--- config.mk ---
export PLATFORM = ihp-sg13g2
export DESIGN_NAME = mem_cycle_arbiter_flat
export DESIGN_NICKNAME = d
export VERILOG_FILES = /design/src/rtl/mem_cycle_arbiter_pkg.sv /design/src/rtl/mem_cycle_arbiter_if.sv /design/src/rtl/mem_cycle_arbiter_dma_addr_counter.sv /design/src/rtl/mem_cycle_arbiter.sv /design/src/flat_wrapper.sv
export SDC_FILE = /design/constraint.sdc
export NUM_CORES = 1
export LEC_CHECK = 0
export BUFFER_PORTS_ARGS = -buffer_cell sg13g2_buf_2
export CAP_MARGIN = 20
export CORE_ASPECT_RATIO = 1.4
export CORE_MARGIN = 17
export CORE_UTILIZATION = 49
export CTS_CLUSTER_DIAMETER = 100
export DETAILED_ROUTE_END_ITERATION = 10
export GPL_ROUTABILITY_DRIVEN = 0
export PLACE_DENSITY = 0.89
export SYNTH_ARGS = -nofsm -noshare
export SYNTH_HDL_FRONTEND = slang
export SYNTH_SLANG_ARGS = --single-unit
--- constraint.sdc ---
create_clock -name clk -period 2.2 [get_ports clk]
set_clock_uncertainty 0.05 [all_clocks]
set_input_delay 0.22 -clock clk [delete_from_list [all_inputs] [get_ports clk]]
set_output_delay 0.22 -clock clk [all_outputs]
set_load 0.005 [all_outputs]
--- src/rtl/mem_cycle_arbiter_pkg.sv ---
// Shared types for the memory cycle arbiter: FSM states, cycle ownership
// and the DMA readiness rule.
package mem_arb_pkg;

    localparam int ADDR_W_DEF       = 12;
    localparam int DATA_W_DEF       = 16;
    localparam int LEN_W_DEF        = 8;
    localparam int STARVE_LIMIT_DEF = 4;

    typedef enum logic [1:0] {
        IDLE = 2'b00,
        XFER = 2'b01,
        DONE = 2'b10
    } arb_state_e;

    typedef enum logic [1:0] {
        OWN_NONE = 2'b00,
        OWN_CPU  = 2'b01,
        OWN_DMA  = 2'b10
    } owner_e;

    // A read transfer can always take a cycle; a write needs a device word.
    function automatic logic dma_is_ready(input logic dir_read, input logic wvalid);
        return dir_read | wvalid;
    endfunction

endpackage

--- src/rtl/mem_cycle_arbiter_if.sv ---
// Bundle of CPU, DMA and memory-macro signals around the arbiter.
// slave = arbiter side, master = surrounding processor / memory side.
interface mem_cycle_arbiter_if
    import mem_arb_pkg::*;
#(
    parameter int ADDR_W = ADDR_W_DEF,
    parameter int DATA_W = DATA_W_DEF,
    parameter int LEN_W  = LEN_W_DEF
);
    // CPU control unit side
    logic              cpu_enable;
    logic              cpu_r_wb;
    logic [ADDR_W-1:0] cpu_addr;
    logic [DATA_W-1:0] cpu_wdata;
    logic [DATA_W-1:0] cpu_rdata;
    logic              cpu_stall;
    // DMA channel side
    logic              dma_start;
    logic              dma_r_wb;
    logic [ADDR_W-1:0] dma_base;
    logic [LEN_W-1:0]  dma_len;
    logic [DATA_W-1:0] dma_wdata;
    logic              dma_wvalid;
    logic [DATA_W-1:0] dma_rdata;
    logic              dma_xfer;
    logic              dma_busy;
    logic              dma_done;
    // Memory macro side
    logic              mem_enable;
    logic              mem_r_wb;
    logic [ADDR_W-1:0] mem_addr;
    logic [DATA_W-1:0] mem_wdata;
    logic [DATA_W-1:0] mem_rdata;

    modport slave (
        input  cpu_enable, cpu_r_wb, cpu_addr, cpu_wdata,
        output cpu_rdata, cpu_stall,
        input  dma_start, dma_r_wb, dma_base, dma_len, dma_wdata, dma_wvalid,
        output dma_rdata, dma_xfer, dma_busy, dma_done,
        output mem_enable, mem_r_wb, mem_addr, mem_wdata,
        input  mem_rdata
    );

    modport master (
        output cpu_enable, cpu_r_wb, cpu_addr, cpu_wdata,
        input  cpu_rdata, cpu_stall,
        output dma_start, dma_r_wb, dma_base, dma_len, dma_wdata, dma_wvalid,
        input  dma_rdata, dma_xfer, dma_busy, dma_done,
        input  mem_enable, mem_r_wb, mem_addr, mem_wdata,
        output mem_rdata
    );

endinterface

--- src/rtl/mem_cycle_arbiter_dma_addr_counter.sv ---
// DMA address register (wraps at the top of memory) and remaining-word
// down-counter. last_o flags that the next step empties the counter.
module dma_addr_counter
    import mem_arb_pkg::*;
#(
    parameter int ADDR_W = ADDR_W_DEF,
    parameter int LEN_W  = LEN_W_DEF
) (
    input  logic              clk,
    input  logic              srst,
    input  logic              load_i,
    input  logic [ADDR_W-1:0] base_i,
    input  logic [LEN_W-1:0]  len_i,
    input  logic              step_i,
    output logic [ADDR_W-1:0] addr_o,
    output logic              last_o
);

    logic [ADDR_W-1:0] addr_q;
    logic [LEN_W-1:0]  cnt_q;

    // Load on transfer start, advance address / consume a word per DMA cycle
    always_ff @(posedge clk) begin
        if (srst) begin
            addr_q <= '0;
            cnt_q  <= '0;
        end else if (load_i) begin
            addr_q <= base_i;
            cnt_q  <= len_i;
        end else if (step_i) begin
            addr_q <= addr_q + ADDR_W'(1);
            cnt_q  <= cnt_q - LEN_W'(1);
        end
    end

    assign addr_o = addr_q;
    assign last_o = (cnt_q == LEN_W'(1));

endmodule

--- src/rtl/mem_cycle_arbiter.sv ---
// Cycle-stealing arbiter between the CPU control unit and a block DMA
// channel on a single-port memory. The CPU owns any cycle it strobes unless
// the DMA has been denied STARVE_LIMIT times in a row, in which case the CPU
// is stalled for one cycle and the DMA takes it.
module mem_cycle_arbiter
    import mem_arb_pkg::*;
#(
    parameter int ADDR_W       = ADDR_W_DEF,
    parameter int DATA_W       = DATA_W_DEF,
    parameter int LEN_W        = LEN_W_DEF,
    parameter int STARVE_LIMIT = STARVE_LIMIT_DEF
) (
    input  logic                 clk,
    input  logic                 glb_clr,
    mem_cycle_arbiter_if.slave   bus
);

    localparam int              SW    = $clog2(STARVE_LIMIT + 1);
    localparam logic [SW-1:0]   LIMIT = SW'(STARVE_LIMIT);

    arb_state_e        state_q, state_d;
    logic              dir_q, dir_d;          // 1: memory-to-device
    logic [SW-1:0]     starve_q, starve_d;

    owner_e            owner;
    logic              forced;
    logic              dma_ready;
    logic              cnt_load;
    logic              cnt_last;
    logic [ADDR_W-1:0] dma_addr;

    assign dma_ready = dma_is_ready(dir_q, bus.dma_wvalid);
    assign cnt_load  = (state_q == IDLE) && bus.dma_start;

    dma_addr_counter #(
        .ADDR_W (ADDR_W),
        .LEN_W  (LEN_W)
    ) u_cnt (
        .clk    (clk),
        .srst   (glb_clr),
        .load_i (cnt_load),
        .base_i (bus.dma_base),
        .len_i  (bus.dma_len),
        .step_i (owner == OWN_DMA),
        .addr_o (dma_addr),
        .last_o (cnt_last)
    );

    // State register: FSM state, latched direction, starvation counter
    always_ff @(posedge clk) begin
        if (glb_clr) begin
            state_q  <= IDLE;
            dir_q    <= 1'b0;
            starve_q <= '0;
        end else begin
            state_q  <= state_d;
            dir_q    <= dir_d;
            starve_q <= starve_d;
        end
    end

    // Next-state: transfer sequencing and starvation bookkeeping
    always_comb begin
        state_d  = state_q;
        dir_d    = dir_q;
        starve_d = starve_q;
        case (state_q)
            IDLE: begin
                if (bus.dma_start) begin
                    dir_d    = bus.dma_r_wb;
                    starve_d = '0;
                    state_d  = (bus.dma_len == '0) ? DONE : XFER;
                end
            end
            XFER: begin
                if (owner == OWN_DMA) begin
                    // Any granted DMA cycle ends the run of denials
                    starve_d = '0;
                    if (cnt_last) begin
                        state_d = DONE;
                    end
                end else if ((owner == OWN_CPU) && dma_ready && (starve_q < LIMIT)) begin
                    starve_d = starve_q + SW'(1);
                end
            end
            DONE:    state_d = IDLE;
            default: state_d = IDLE;
        endcase
    end

    // Outputs: decide the cycle owner, then steer the memory and data buses
    always_comb begin
        owner  = OWN_NONE;
        forced = 1'b0;
        if (state_q == XFER) begin
            if (bus.cpu_enable) begin
                if ((starve_q >= LIMIT) && dma_ready) begin
                    owner  = OWN_DMA;
                    forced = 1'b1;
                end else begin
                    owner = OWN_CPU;
                end
            end else if (dma_ready) begin
                owner = OWN_DMA;
            end
        end else if (bus.cpu_enable) begin
            owner = OWN_CPU;
        end

        bus.mem_enable = 1'b0;
        bus.mem_r_wb   = 1'b1;
        bus.mem_addr   = '0;
        bus.mem_wdata  = '0;
        bus.cpu_rdata  = '0;
        bus.dma_rdata  = '0;
        case (owner)
            OWN_CPU: begin
                bus.mem_enable = 1'b1;
                bus.mem_r_wb   = bus.cpu_r_wb;
                bus.mem_addr   = bus.cpu_addr;
                bus.mem_wdata  = bus.cpu_wdata;
                bus.cpu_rdata  = bus.mem_rdata;
            end
            OWN_DMA: begin
                bus.mem_enable = 1'b1;
                bus.mem_r_wb   = dir_q;
                bus.mem_addr   = dma_addr;
                bus.mem_wdata  = dir_q ? '0 : bus.dma_wdata;
                bus.dma_rdata  = dir_q ? bus.mem_rdata : '0;
            end
            default: ;
        endcase

        bus.cpu_stall = forced;
        bus.dma_xfer  = (owner == OWN_DMA);
        bus.dma_busy  = (state_q == XFER);
        bus.dma_done  = (state_q == DONE);
    end

endmodule

--- src/flat_wrapper.sv ---
// flat-port wrapper written by rule: the top's interface ports become plain ports
module mem_cycle_arbiter_flat import mem_arb_pkg::*;
#(
    parameter int ADDR_W       = ADDR_W_DEF,
    parameter int DATA_W       = DATA_W_DEF,
    parameter int LEN_W        = LEN_W_DEF,
    parameter int STARVE_LIMIT = STARVE_LIMIT_DEF
)
  (clk, glb_clr, bus_cpu_enable, bus_cpu_r_wb, bus_cpu_addr, bus_cpu_wdata, bus_cpu_rdata, bus_cpu_stall, bus_dma_start, bus_dma_r_wb, bus_dma_base, bus_dma_len, bus_dma_wdata, bus_dma_wvalid, bus_dma_rdata, bus_dma_xfer, bus_dma_busy, bus_dma_done, bus_mem_enable, bus_mem_r_wb, bus_mem_addr, bus_mem_wdata, bus_mem_rdata);
  mem_cycle_arbiter_if #(.ADDR_W(ADDR_W), .DATA_W(DATA_W), .LEN_W(LEN_W)) bus_i ();
  input  logic clk;
  input  logic glb_clr;
  input wire logic [$bits(bus_i.cpu_enable)-1:0] bus_cpu_enable;
  input wire logic [$bits(bus_i.cpu_r_wb)-1:0] bus_cpu_r_wb;
  input wire logic [$bits(bus_i.cpu_addr)-1:0] bus_cpu_addr;
  input wire logic [$bits(bus_i.cpu_wdata)-1:0] bus_cpu_wdata;
  output wire logic [$bits(bus_i.cpu_rdata)-1:0] bus_cpu_rdata;
  output wire logic [$bits(bus_i.cpu_stall)-1:0] bus_cpu_stall;
  input wire logic [$bits(bus_i.dma_start)-1:0] bus_dma_start;
  input wire logic [$bits(bus_i.dma_r_wb)-1:0] bus_dma_r_wb;
  input wire logic [$bits(bus_i.dma_base)-1:0] bus_dma_base;
  input wire logic [$bits(bus_i.dma_len)-1:0] bus_dma_len;
  input wire logic [$bits(bus_i.dma_wdata)-1:0] bus_dma_wdata;
  input wire logic [$bits(bus_i.dma_wvalid)-1:0] bus_dma_wvalid;
  output wire logic [$bits(bus_i.dma_rdata)-1:0] bus_dma_rdata;
  output wire logic [$bits(bus_i.dma_xfer)-1:0] bus_dma_xfer;
  output wire logic [$bits(bus_i.dma_busy)-1:0] bus_dma_busy;
  output wire logic [$bits(bus_i.dma_done)-1:0] bus_dma_done;
  output wire logic [$bits(bus_i.mem_enable)-1:0] bus_mem_enable;
  output wire logic [$bits(bus_i.mem_r_wb)-1:0] bus_mem_r_wb;
  output wire logic [$bits(bus_i.mem_addr)-1:0] bus_mem_addr;
  output wire logic [$bits(bus_i.mem_wdata)-1:0] bus_mem_wdata;
  input wire logic [$bits(bus_i.mem_rdata)-1:0] bus_mem_rdata;
  assign bus_i.cpu_enable = bus_cpu_enable;
  assign bus_i.cpu_r_wb = bus_cpu_r_wb;
  assign bus_i.cpu_addr = bus_cpu_addr;
  assign bus_i.cpu_wdata = bus_cpu_wdata;
  assign bus_cpu_rdata = bus_i.cpu_rdata;
  assign bus_cpu_stall = bus_i.cpu_stall;
  assign bus_i.dma_start = bus_dma_start;
  assign bus_i.dma_r_wb = bus_dma_r_wb;
  assign bus_i.dma_base = bus_dma_base;
  assign bus_i.dma_len = bus_dma_len;
  assign bus_i.dma_wdata = bus_dma_wdata;
  assign bus_i.dma_wvalid = bus_dma_wvalid;
  assign bus_dma_rdata = bus_i.dma_rdata;
  assign bus_dma_xfer = bus_i.dma_xfer;
  assign bus_dma_busy = bus_i.dma_busy;
  assign bus_dma_done = bus_i.dma_done;
  assign bus_mem_enable = bus_i.mem_enable;
  assign bus_mem_r_wb = bus_i.mem_r_wb;
  assign bus_mem_addr = bus_i.mem_addr;
  assign bus_mem_wdata = bus_i.mem_wdata;
  assign bus_i.mem_rdata = bus_mem_rdata;
  mem_cycle_arbiter #(.ADDR_W(ADDR_W), .DATA_W(DATA_W), .LEN_W(LEN_W), .STARVE_LIMIT(STARVE_LIMIT)) u_core (.clk(clk), .glb_clr(glb_clr), .bus(bus_i));
endmodule
==> results of run 1 <==
==> kinds of logic after synthesis <==
family,Yosys count,share of synthesized area (%)
buf+inv,56,13.3
other cells,1,0.194
flops,26,34.1
compound gates,79,21.5
xor+xnor,7,2.72
simple gates,113,28.2
==> worst max-delay path, delay by kind of cell, from the launching register on <==
kind	cells	cell delay, ns
simple gates	3	0.54
buf+inv	5	0.54
flops	1	0.21
compound gates	1	0.10
==> layout by cell type (no fill, tap or decap), types with 5 or more instances in the layout <==
| cell type | Yosys | layout |
|---|---|---|
| inv_1 | 36 | 38 |
| a21oi_1 | 23 | 23 |
| buf_4 | 2 | 5 |
| a22oi_1 | 29 | 29 |
| dfrbpq_1 | 26 | 26 |
| tiehi | 1 | 26 |
| nand2_1 | 18 | 18 |
| buf_2 | 3 | 152 |
| nand3_1 | 10 | 10 |
| nor2_1 | 8 | 8 |
| nor3_1 | 11 | 11 |
| buf_1 | 5 | 23 |
| and2_1 | 39 | 39 |
| o21ai_1 | 19 | 19 |
==> layout make-up <==
| cell class | instances | share of cell area [%] |
|---|---|---|
| clock buffers | 5 | 1.38 |
| repair buffers | 175 | 29.3 |
| inverters | 38 | 4.13 |
| clock inverters | 2 | 0.207 |
| flip-flops and latches | 26 | 24.2 |
| multi-input cells | 199 | 37.2 |
| tie cells | 26 | 3.58 |
==> power groups by stage <==
stage / clock network, W / registers [W] / logic [W]
2_1_floorplan: 0 / 0.000755 / 0.000196
3_3_place_gp: 0 / 0.000765 / 0.000321
3_5_place_dp: 0 / 0.000767 / 0.000331
4_1_cts: 0.000194 / 0.000758 / 0.000332
5_1_grt: 0.000214 / 0.000764 / 0.000371
6_report: 0.000191 / 0.000760 / 0.000335
==> registers in the layout, summed over array words and instances, names as in the netlist <==
name                 count
u_core.u_cnt.addr_o     12
u_core.dir_q             1
u_core.starve_q          3
u_core.state_q           2
u_core.u_cnt.cnt_q       8
==> worst paths after layout <==
| path | startpoint | endpoint | slack, ns | depth (start not counted) |
|---|---|---|---|---|
| worst max-delay path | u_core.state_q[1] | bus_mem_wdata[4] | 0.34 | 9 |
| worst min-delay path | glb_clr | u_core.u_cnt.cnt_q[4] | 0.14 | 2 |
| worst max register to register | u_core.state_q[1] | u_core.u_cnt.cnt_q[3] | 0.79 | 7 |
| worst min register to register | u_core.state_q[1] | u_core.state_q[1] | 0.26 | 1 |
==> per-layer routing <==
layer / GRT usage [%] / share of wire, % / vias to the layer above
Metal5: 0 / 0 / -
Metal4: 0.0921 / 2.9 / 0
Metal3: 15.2 / 47 / 66
Metal2: 24.6 / 50 / 1112
Metal1: - / - / 1342
==> metrics by stage <==
stage / hold slack (ns) / std cells / util, % / setup WS [ns] / power, W
after floorplan: 0.206 / 307 / - / 1.02 / 0.000951
after global placement: 0.219 / 464 / 71.9 / 0.640 / 0.00109
after detailed placement: 0.249 / 464 / 71.9 / 0.580 / 0.00110
after CTS: 0.136 / 471 / 73.0 / 0.353 / 0.00128
after global routing: 0.136 / 471 / 73.0 / 0.213 / 0.00135
final: 0.139 / 471 / 73.0 / 0.340 / 0.00129
==> flow_summary.json, run 1 <==
{
  "critPathMostFrequentCell": "buf_1",
  "ys_seq_elements": 26,
  "hpwlAfterDp_um": 9950,
  "critical_path.cell_chain": "nand2b_2 -> inv_4 -> nand3_1 -> buf_1 -> nor2_2 -> buf_1 -> a22oi_1 -> inv_1 -> buf_2",
  "initial_core_util_pct": 51.8,
  "dr_wl_metal3_um": 5320,
  "worstPathRequired_ns": 1.93,
  "status": "finished clean",
  "tightest_slew_ns": 0.355,
  "routed_wl_um": 11400,
  "numCtsBuffers": 5,
  "grtUsageTotal_pct": 9.79,
  "slew_violations": 0,
  "num_rows": 26,
  "crit_fanout": 8,
  "synthTopCellsByCount": "and2_1, inv_1, a22oi_1",
  "chipHeight_um": 137,
  "max_stage_delay_ns": 0.22,
  "fillers": 364,
  "min_period_ns": 1.86,
  "cp-end-kind": "primary output",
  "diodes": 0,
  "grt_setup_unrepaired": "no",
  "crit_type": "flop to primary output",
  "clock-root-buffer": "buf_4",
  "clk_path_buf_depth": 2,
  "cts_sinks": 26,
  "yosysWarnings": 1,
  "synth_area_leaders": "dfrbpq_1, and2_1, a22oi_1, a21oi_1, inv_1",
  "synth_top_area_share_pct": 34.1,
  "drive_gt1_share_pct": 34.8,
  "clock.fmax_mhz": 538,
  "dr.pass1.iters": 4,
  "yosysUniqueCellTypes": 34,
  "post_cts_resized": 0,
  "design.die.area_sq_mm": 0.0148,
  "route.detailed.drc": 0,
  "grt_pass1_vias": 2434,
  "swShare_pct": 25.1,
  "hold_viol_final": 0,
  "final_area_sq_mm": 0.00527,
  "avgSynthCellArea_sq_um": 13.3,
  "cts.reportedPaths.clkPinSlew_ns": 0.05,
  "synthFlopType": "dfrbpq_1",
  "synthCells": 282,
  "cts_hold_buf": 0,
  "drt_iter0_drc": 149,
  "clock_latency_ns": 0.20,
  "arrival_ns": 1.59,
  "yosysMostFrequentCell": "and2_1",
  "grt_pass1_wl_um": 16300,
  "fin_crit_sh_pct": 84.6,
  "startpoint_type": "flop",
  "cellLeakagePower_nw": 153,
  "ant_nets": 0,
  "antenna_found_initial": 0,
  "place_area_sq_mm": 0.00519,
  "power_frac_clock_pct": 14.9,
  "drv_cap": 0,
  "route.metal4.wl_um": 325,
  "setup_viol": 0,
  "internal_power_w": 0.000962,
  "peakVddDrop_v": 0.00418,
  "power_density_mw_per_mm2": 244,
  "fin_setup_tns_ns": 0,
  "postCtsSetupBuffers": 0,
  "avgViaCountPerCell": 5.35,
  "cts.htree.levels": 2,
  "cts_tree": "built",
  "seqPwrFrac_pct": 59.1,
  "combPwrFrac_pct": 26.1,
  "io_buffer_count": 152,
  "multi_input_area_sq_mm": 0.00196,
  "metal2Wirelength_um": 5710,
  "maxSlewHeadroom_pct": 85.9,
  "wl_per_cell_um": 24.1,
  "p_sw_w": 0.000323,
  "coreArea_sq_mm": 0.00722,
  "crit_path_top_delay_cell": "nand3_1",
  "route.vias.total": 2520,
  "overflow": 0,
  "grt_max_degree": 9,
  "boundaryPins": 153,
  "die_w_um": 108,
  "seq_area_sq_mm": 0.00127,
  "area_growth_pct": 40.9,
  "min_path_type": "input pin to flop",
  "yosysTopAreaCell": "dfrbpq_1",
  "netlist_area_sq_mm": 0.00374,
  "nNetsFinal": 558,
  "num_tap_cells": 0,
  "ys_seq_area_share_pct": 34.1,
  "drv_fanout": 0
}
Note: power is estimated with default switching activity, not from simulation.
==> run 2, diff against run 1 <==
- CORE_UTILIZATION: 49 -> 41
- PLACE_DENSITY: 0.89 -> 0.79
- clock period: 2.2 -> 1.69 ns (I/O delays scaled with it)
==> run 2 against run 1 <==
Count of clock-buffer cells in the layout unchanged. Final cell count is 0.64% higher. First-iteration DRC count grew 48%. Largest power group unchanged. Largest cell class unchanged. Register-to-register slack got worse by 0.44 ns. Die area is 14% higher. Sequential power rose by 30%. Hold slack worse by 0.081 ns. Global-route usage fell by 1.1 points. Critical path depth is the same.
==> flow_summary.json, run 2 (synthesis results as in run 1) <==
{
  "status": "finished clean",
  "peakVddDrop_v": 0.00287,
  "design.die.area_sq_mm": 0.0169,
  "initial_core_util_pct": 42.6,
  "die_w_um": 115,
  "num_rows": 29,
  "min_period_ns": 1.57,
  "dr.pass1.iters": 4,
  "grt_setup_unrepaired": "no",
  "tightest_slew_ns": 0.313,
  "min_from": "glb_clr",
  "chipHeight_um": 147,
  "startpoint_type": "flop",
  "drive_gt1_share_pct": 35.9,
  "drv_cap": 0,
  "fin_crit_sh_pct": 92.7,
  "num_tap_cells": 0,
  "slew_violations": 0,
  "min_path_cells": 2,
  "grt_pass1_vias": 2498,
  "cellLeakagePower_nw": 245,
  "maxSlewHeadroom_pct": 87.5,
  "largest_reg_flops": 12,
  "antenna_found_initial": 0,
  "cts.htree.levels": 2,
  "io_buffer_count": 152,
  "power_density_mw_per_mm2": 317,
  "fillers": 502,
  "overflow": 0,
  "rr_worst_depth": 9,
  "wl_per_cell_um": 23.9,
  "clock_latency_ns": 0.20,
  "r2r_start": "u_core.state_q[1]",
  "holdPathEnd": "u_core.u_cnt.addr_o[10]",
  "ff2ff_setup_slack_ns": 0.35,
  "coreArea_sq_mm": 0.00879,
  "cts_hold_buf": 0,
  "cp-end-kind": "primary output",
  "grt_pass1_wl_um": 16500,
  "route.detailed.drc": 0,
  "setup_viol": 0,
  "cts.reportedPaths.clkPinSlew_ns": 0.05,
  "rr_endpoint": "u_core.u_cnt.addr_o[10]",
  "placed_cells": 466,
  "crit_fanout": 7,
  "drv_fanout": 0,
  "area_growth_pct": 41.8,
  "clk_path_buf_depth": 2,
  "min_path_type": "input pin to flop",
  "fin_util_pct": 60.4,
  "fin_setup_tns_ns": 0,
  "clock.fmax_mhz": 638,
  "diodes": 0,
  "crit_type": "flop to primary output",
  "cts_tree": "built",
  "final_common_cell": "buf_2",
  "instances_no_fill": 474,
  "avgViaCountPerCell": 5.39,
  "ant_nets": 0,
  "hpwlAfterDp_um": 9830,
  "finalPower_w": 0.00168,
  "worstPathRequired_ns": 1.47,
  "cts_sinks": 26,
  "grtUsageTotal_pct": 8.71,
  "drt_iter0_drc": 220,
  "grt_max_degree": 9,
  "boundaryPins": 153,
  "clock-root-buffer": "buf_4",
  "mostFrequentLayoutCells": "buf_2, and2_1, inv_1",
  "nNetsFinal": 561,
  "hold_viol_final": 0,
  "numCtsBuffers": 5,
  "arrival_ns": 1.35,
  "routed_wl_um": 11300,
  "route.vias.total": 2556
}
run 2: cell types whose count changed in the layout (fill, tap and decap cells not counted):
cell / change
buf_1: -3
buf_2: +6
run 2: worst max path at each step:
stage | startpoint | slack [ns] | end | cells after the start
2_1_floorplan | u_core.state_q[1] | 0.56 | bus_dma_rdata[10] | 9
3_3_place_gp | u_core.state_q[1] | 0.35 | u_core.state_q[1] | 7
3_5_place_dp | u_core.state_q[1] | 0.31 | bus_mem_addr[5] | 9
4_1_cts | u_core.state_q[1] | 0.08 | bus_mem_addr[5] | 9
5_1_grt | u_core.state_q[1] | 0.02 | bus_mem_wdata[9] | 9
6_report | u_core.state_q[1] | 0.12 | bus_mem_wdata[5] | 9
run 2: per-stage QoR:
| step | setup WS (ns) | cell area [sq um] | hold WS (ns) |
|---|---|---|---|
| 2_1_floorplan | 0.564 | 3920 | 0.206 |
| 3_3_place_gp | 0.346 | 5210 | 0.216 |
| 3_5_place_dp | 0.309 | 5210 | 0.226 |
| 4_1_cts | 0.0823 | 5290 | 0.0521 |
| 5_1_grt | 0.0189 | 5300 | 0.0448 |
| 6_report | 0.123 | 5300 | 0.0583 |
run 2: repair_timing:
| item | CTS | global route |
|---|---|---|
| setup buffers | 0 | 1 |
| gates resized for setup | 0 | 3 |
| endpoints found under the setup margin | 0 | 9 |
run 2: where the power goes:
group / internal (W) / switching, W
Clock: 0.000113 / 0.000139
Sequential: 0.000935 / 0.0000523
Combinational: 0.000208 / 0.000234
run 2: metal layers:
| metal | wire (um) | up-vias | global-route usage (%) |
|---|---|---|---|
| Metal4 | 280 | 0 | 0 |
| Metal2 | 5600 | 1159 | 21.8 |
| Metal1 | - | 1342 | - |
| Metal3 | 5440 | 55 | 13.8 |
| Metal5 | 0 | - | 0 |
run 2: critical path: stages (launching register included):
cell      delay [ns]
dfrbpq_1        0.20
nand2b_2        0.18
inv_4           0.05
nand3_1         0.15
buf_1           0.12
nor2_2          0.08
buf_1           0.16
a22oi_1         0.10
inv_1           0.04
buf_2           0.07
run 2: cell type report:
class / count / area (sq um) / area share [%]
Tie cell: 26 / 189 / 3.56
Sequential cell: 26 / 1270 / 24.0
Clock buffer: 5 / 72.6 / 1.37
Multi-Input combinational cell: 199 / 1960 / 37.0
Timing Repair Buffer: 178 / 1580 / 29.8
Inverter: 38 / 218 / 4.11
Clock inverter: 2 / 10.9 / 0.205
==> run 3, diff against run 2 <==
- CORE_ASPECT_RATIO: 1.4 -> 0.8
==> run 3 against run 2 <==
Critical path depth is the same. First-iteration DRC count down 19%. Final area increased by 0.21%. Sequential power hardly changed. Combinational power is 0.9% lower. Sequential cell count unchanged. Largest cell class unchanged. Highest routed layer unchanged.
==> flow_summary.json, run 3 (synthesis results as in run 1) <==
{
  "diodes": 0,
  "num_tap_cells": 0,
  "crit_path_top_delay_cell": "dfrbpq_1",
  "route.detailed.drc": 0,
  "initial_core_util_pct": 42.4,
  "largest_reg_flops": 12,
  "fin_setup_tns_ns": 0,
  "numCtsBuffers": 5,
  "antenna_found_initial": 0,
  "critical_path_depth": 9,
  "max_stage_delay_ns": 0.20,
  "drive_gt1_share_pct": 35.9,
  "dr.pass1.iters": 4,
  "nNetsFinal": 561,
  "setup_viol": 0,
  "chipHeight_um": 119,
  "drv_fanout": 0,
  "min_path_cells": 2,
  "clock-root-buffer": "buf_4",
  "crit_type": "flop to primary output",
  "critical_path.cell_chain": "nand2b_2 -> inv_4 -> nand3_1 -> buf_4 -> nor2_2 -> buf_1 -> a22oi_1 -> inv_1 -> buf_2",
  "design.die.area_sq_mm": 0.0168,
  "clk_path_buf_depth": 2,
  "peakVddDrop_v": 0.00445,
  "grt_pass1_wl_um": 16400,
  "fin_crit_sh_pct": 90.9,
  "num_rows": 22,
  "clock_latency_ns": 0.19,
  "min_period_ns": 1.54,
  "grt_pass1_vias": 2514,
  "cp-end-kind": "primary output",
  "drv_cap": 0,
  "cp_num_buf_inv": 5,
  "cts_sinks": 26,
  "boundaryPins": 153,
  "final_common_cell": "buf_2",
  "grtUsageTotal_pct": 8.60,
  "hpwlAfterDp_um": 9590,
  "rr_worst_depth": 10,
  "coreArea_sq_mm": 0.00882,
  "mostFrequentLayoutCells": "buf_2, and2_1, inv_1",
  "tightest_slew_ns": 0.327,
  "power_density_mw_per_mm2": 316,
  "die_w_um": 141,
  "crit_fanout": 8,
  "place_area_sq_mm": 0.00521,
  "min_path_type": "input pin to flop",
  "arrival_ns": 1.32,
  "startpoint_type": "flop",
  "cts.reportedPaths.clkPinSlew_ns": 0.05,
  "setup_ws_ns": 0.154,
  "crit_family": "buffers and inverters",
  "wl_per_cell_um": 23.4,
  "clock.fmax_mhz": 651,
  "maxSlewHeadroom_pct": 86.9,
  "drt_iter0_drc": 178,
  "grt_max_degree": 9,
  "avgViaCountPerCell": 5.27,
  "hold_viol_final": 0,
  "place_ws_ns": 0.294,
  "worstPathRequired_ns": 1.47,
  "grt_setup_unrepaired": "no",
  "io_buffer_count": 152,
  "route.vias.total": 2498,
  "cts_tree": "built",
  "ant_nets": 0,
  "cts.htree.levels": 2,
  "slew_violations": 0,
  "cellLeakagePower_nw": 247,
  "overflow": 0,
  "whs_ns": 0.0523,
  "routed_wl_um": 11100,
  "final_area_sq_mm": 0.00531,
  "status": "finished clean",
  "area_growth_pct": 42.0
}
run 3: cell types whose count changed in the layout (fill, tap and decap cells not counted):
cell,before,now
buf_4,5,7
buf_2,158,156
run 3: area by class of cell:
cell class / count / area [sq um]
clock buffer: 5 / 72.6
clock inverter: 2 / 10.9
fill: 512 / 3510
inverter: 38 / 218
multi-input combinational: 199 / 1960
sequential: 26 / 1270
tie: 26 / 189
timing repair buffer: 178 / 1590
run 3: path summary, 6_finish.rpt:
kind                      from                      end  slack (ns)
max          u_core.state_q[1]         bus_mem_wdata[5]        0.15
min                    glb_clr    u_core.u_cnt.cnt_q[4]        0.05
max reg2reg  u_core.state_q[1]  u_core.u_cnt.addr_o[10]        0.33
min reg2reg  u_core.state_q[1]        u_core.state_q[1]        0.24
run 3: worst reg2reg max path, stage by stage (launching register included):
cell	delay (ns)
dfrbpq_1	0.20
nand2b_2	0.17
inv_4	0.05
nand3_1	0.07
buf_4	0.10
inv_4	0.04
buf_2	0.12
buf_1	0.18
nand2_1	0.07
a21o_1	0.12
a21oi_1	0.06
run 3: metal layers:
metal   wire length (um)  vias up  track usage (%)
Metal5                 0        -                0
Metal4               336        0                0
Metal3              4350       60             12.7
Metal2              6410     1097             23.0
Metal1                 -     1341                -
run 3: metrics by stage:
step                instances  utilization [%]  total power, W
floorplan                 307                -         0.00124
global placement          466             59.1         0.00142
detailed placement        466             59.1         0.00143
CTS                       473             60.0         0.00168
global route              474             60.2         0.00177
finish                    474             60.2         0.00168
run 3: power by group:
group	internal (W)	switching, W
Combinational	0.000212	0.000227
Sequential	0.000935	0.0000531
Clock	0.000113	0.000138
run 3: repair_timing:
action                                  in CTS  in global routing
resized for setup                            0                  2
setup buffers                                0                  1
hold buffers                                 0                  0
endpoints found under the setup margin       0                 16
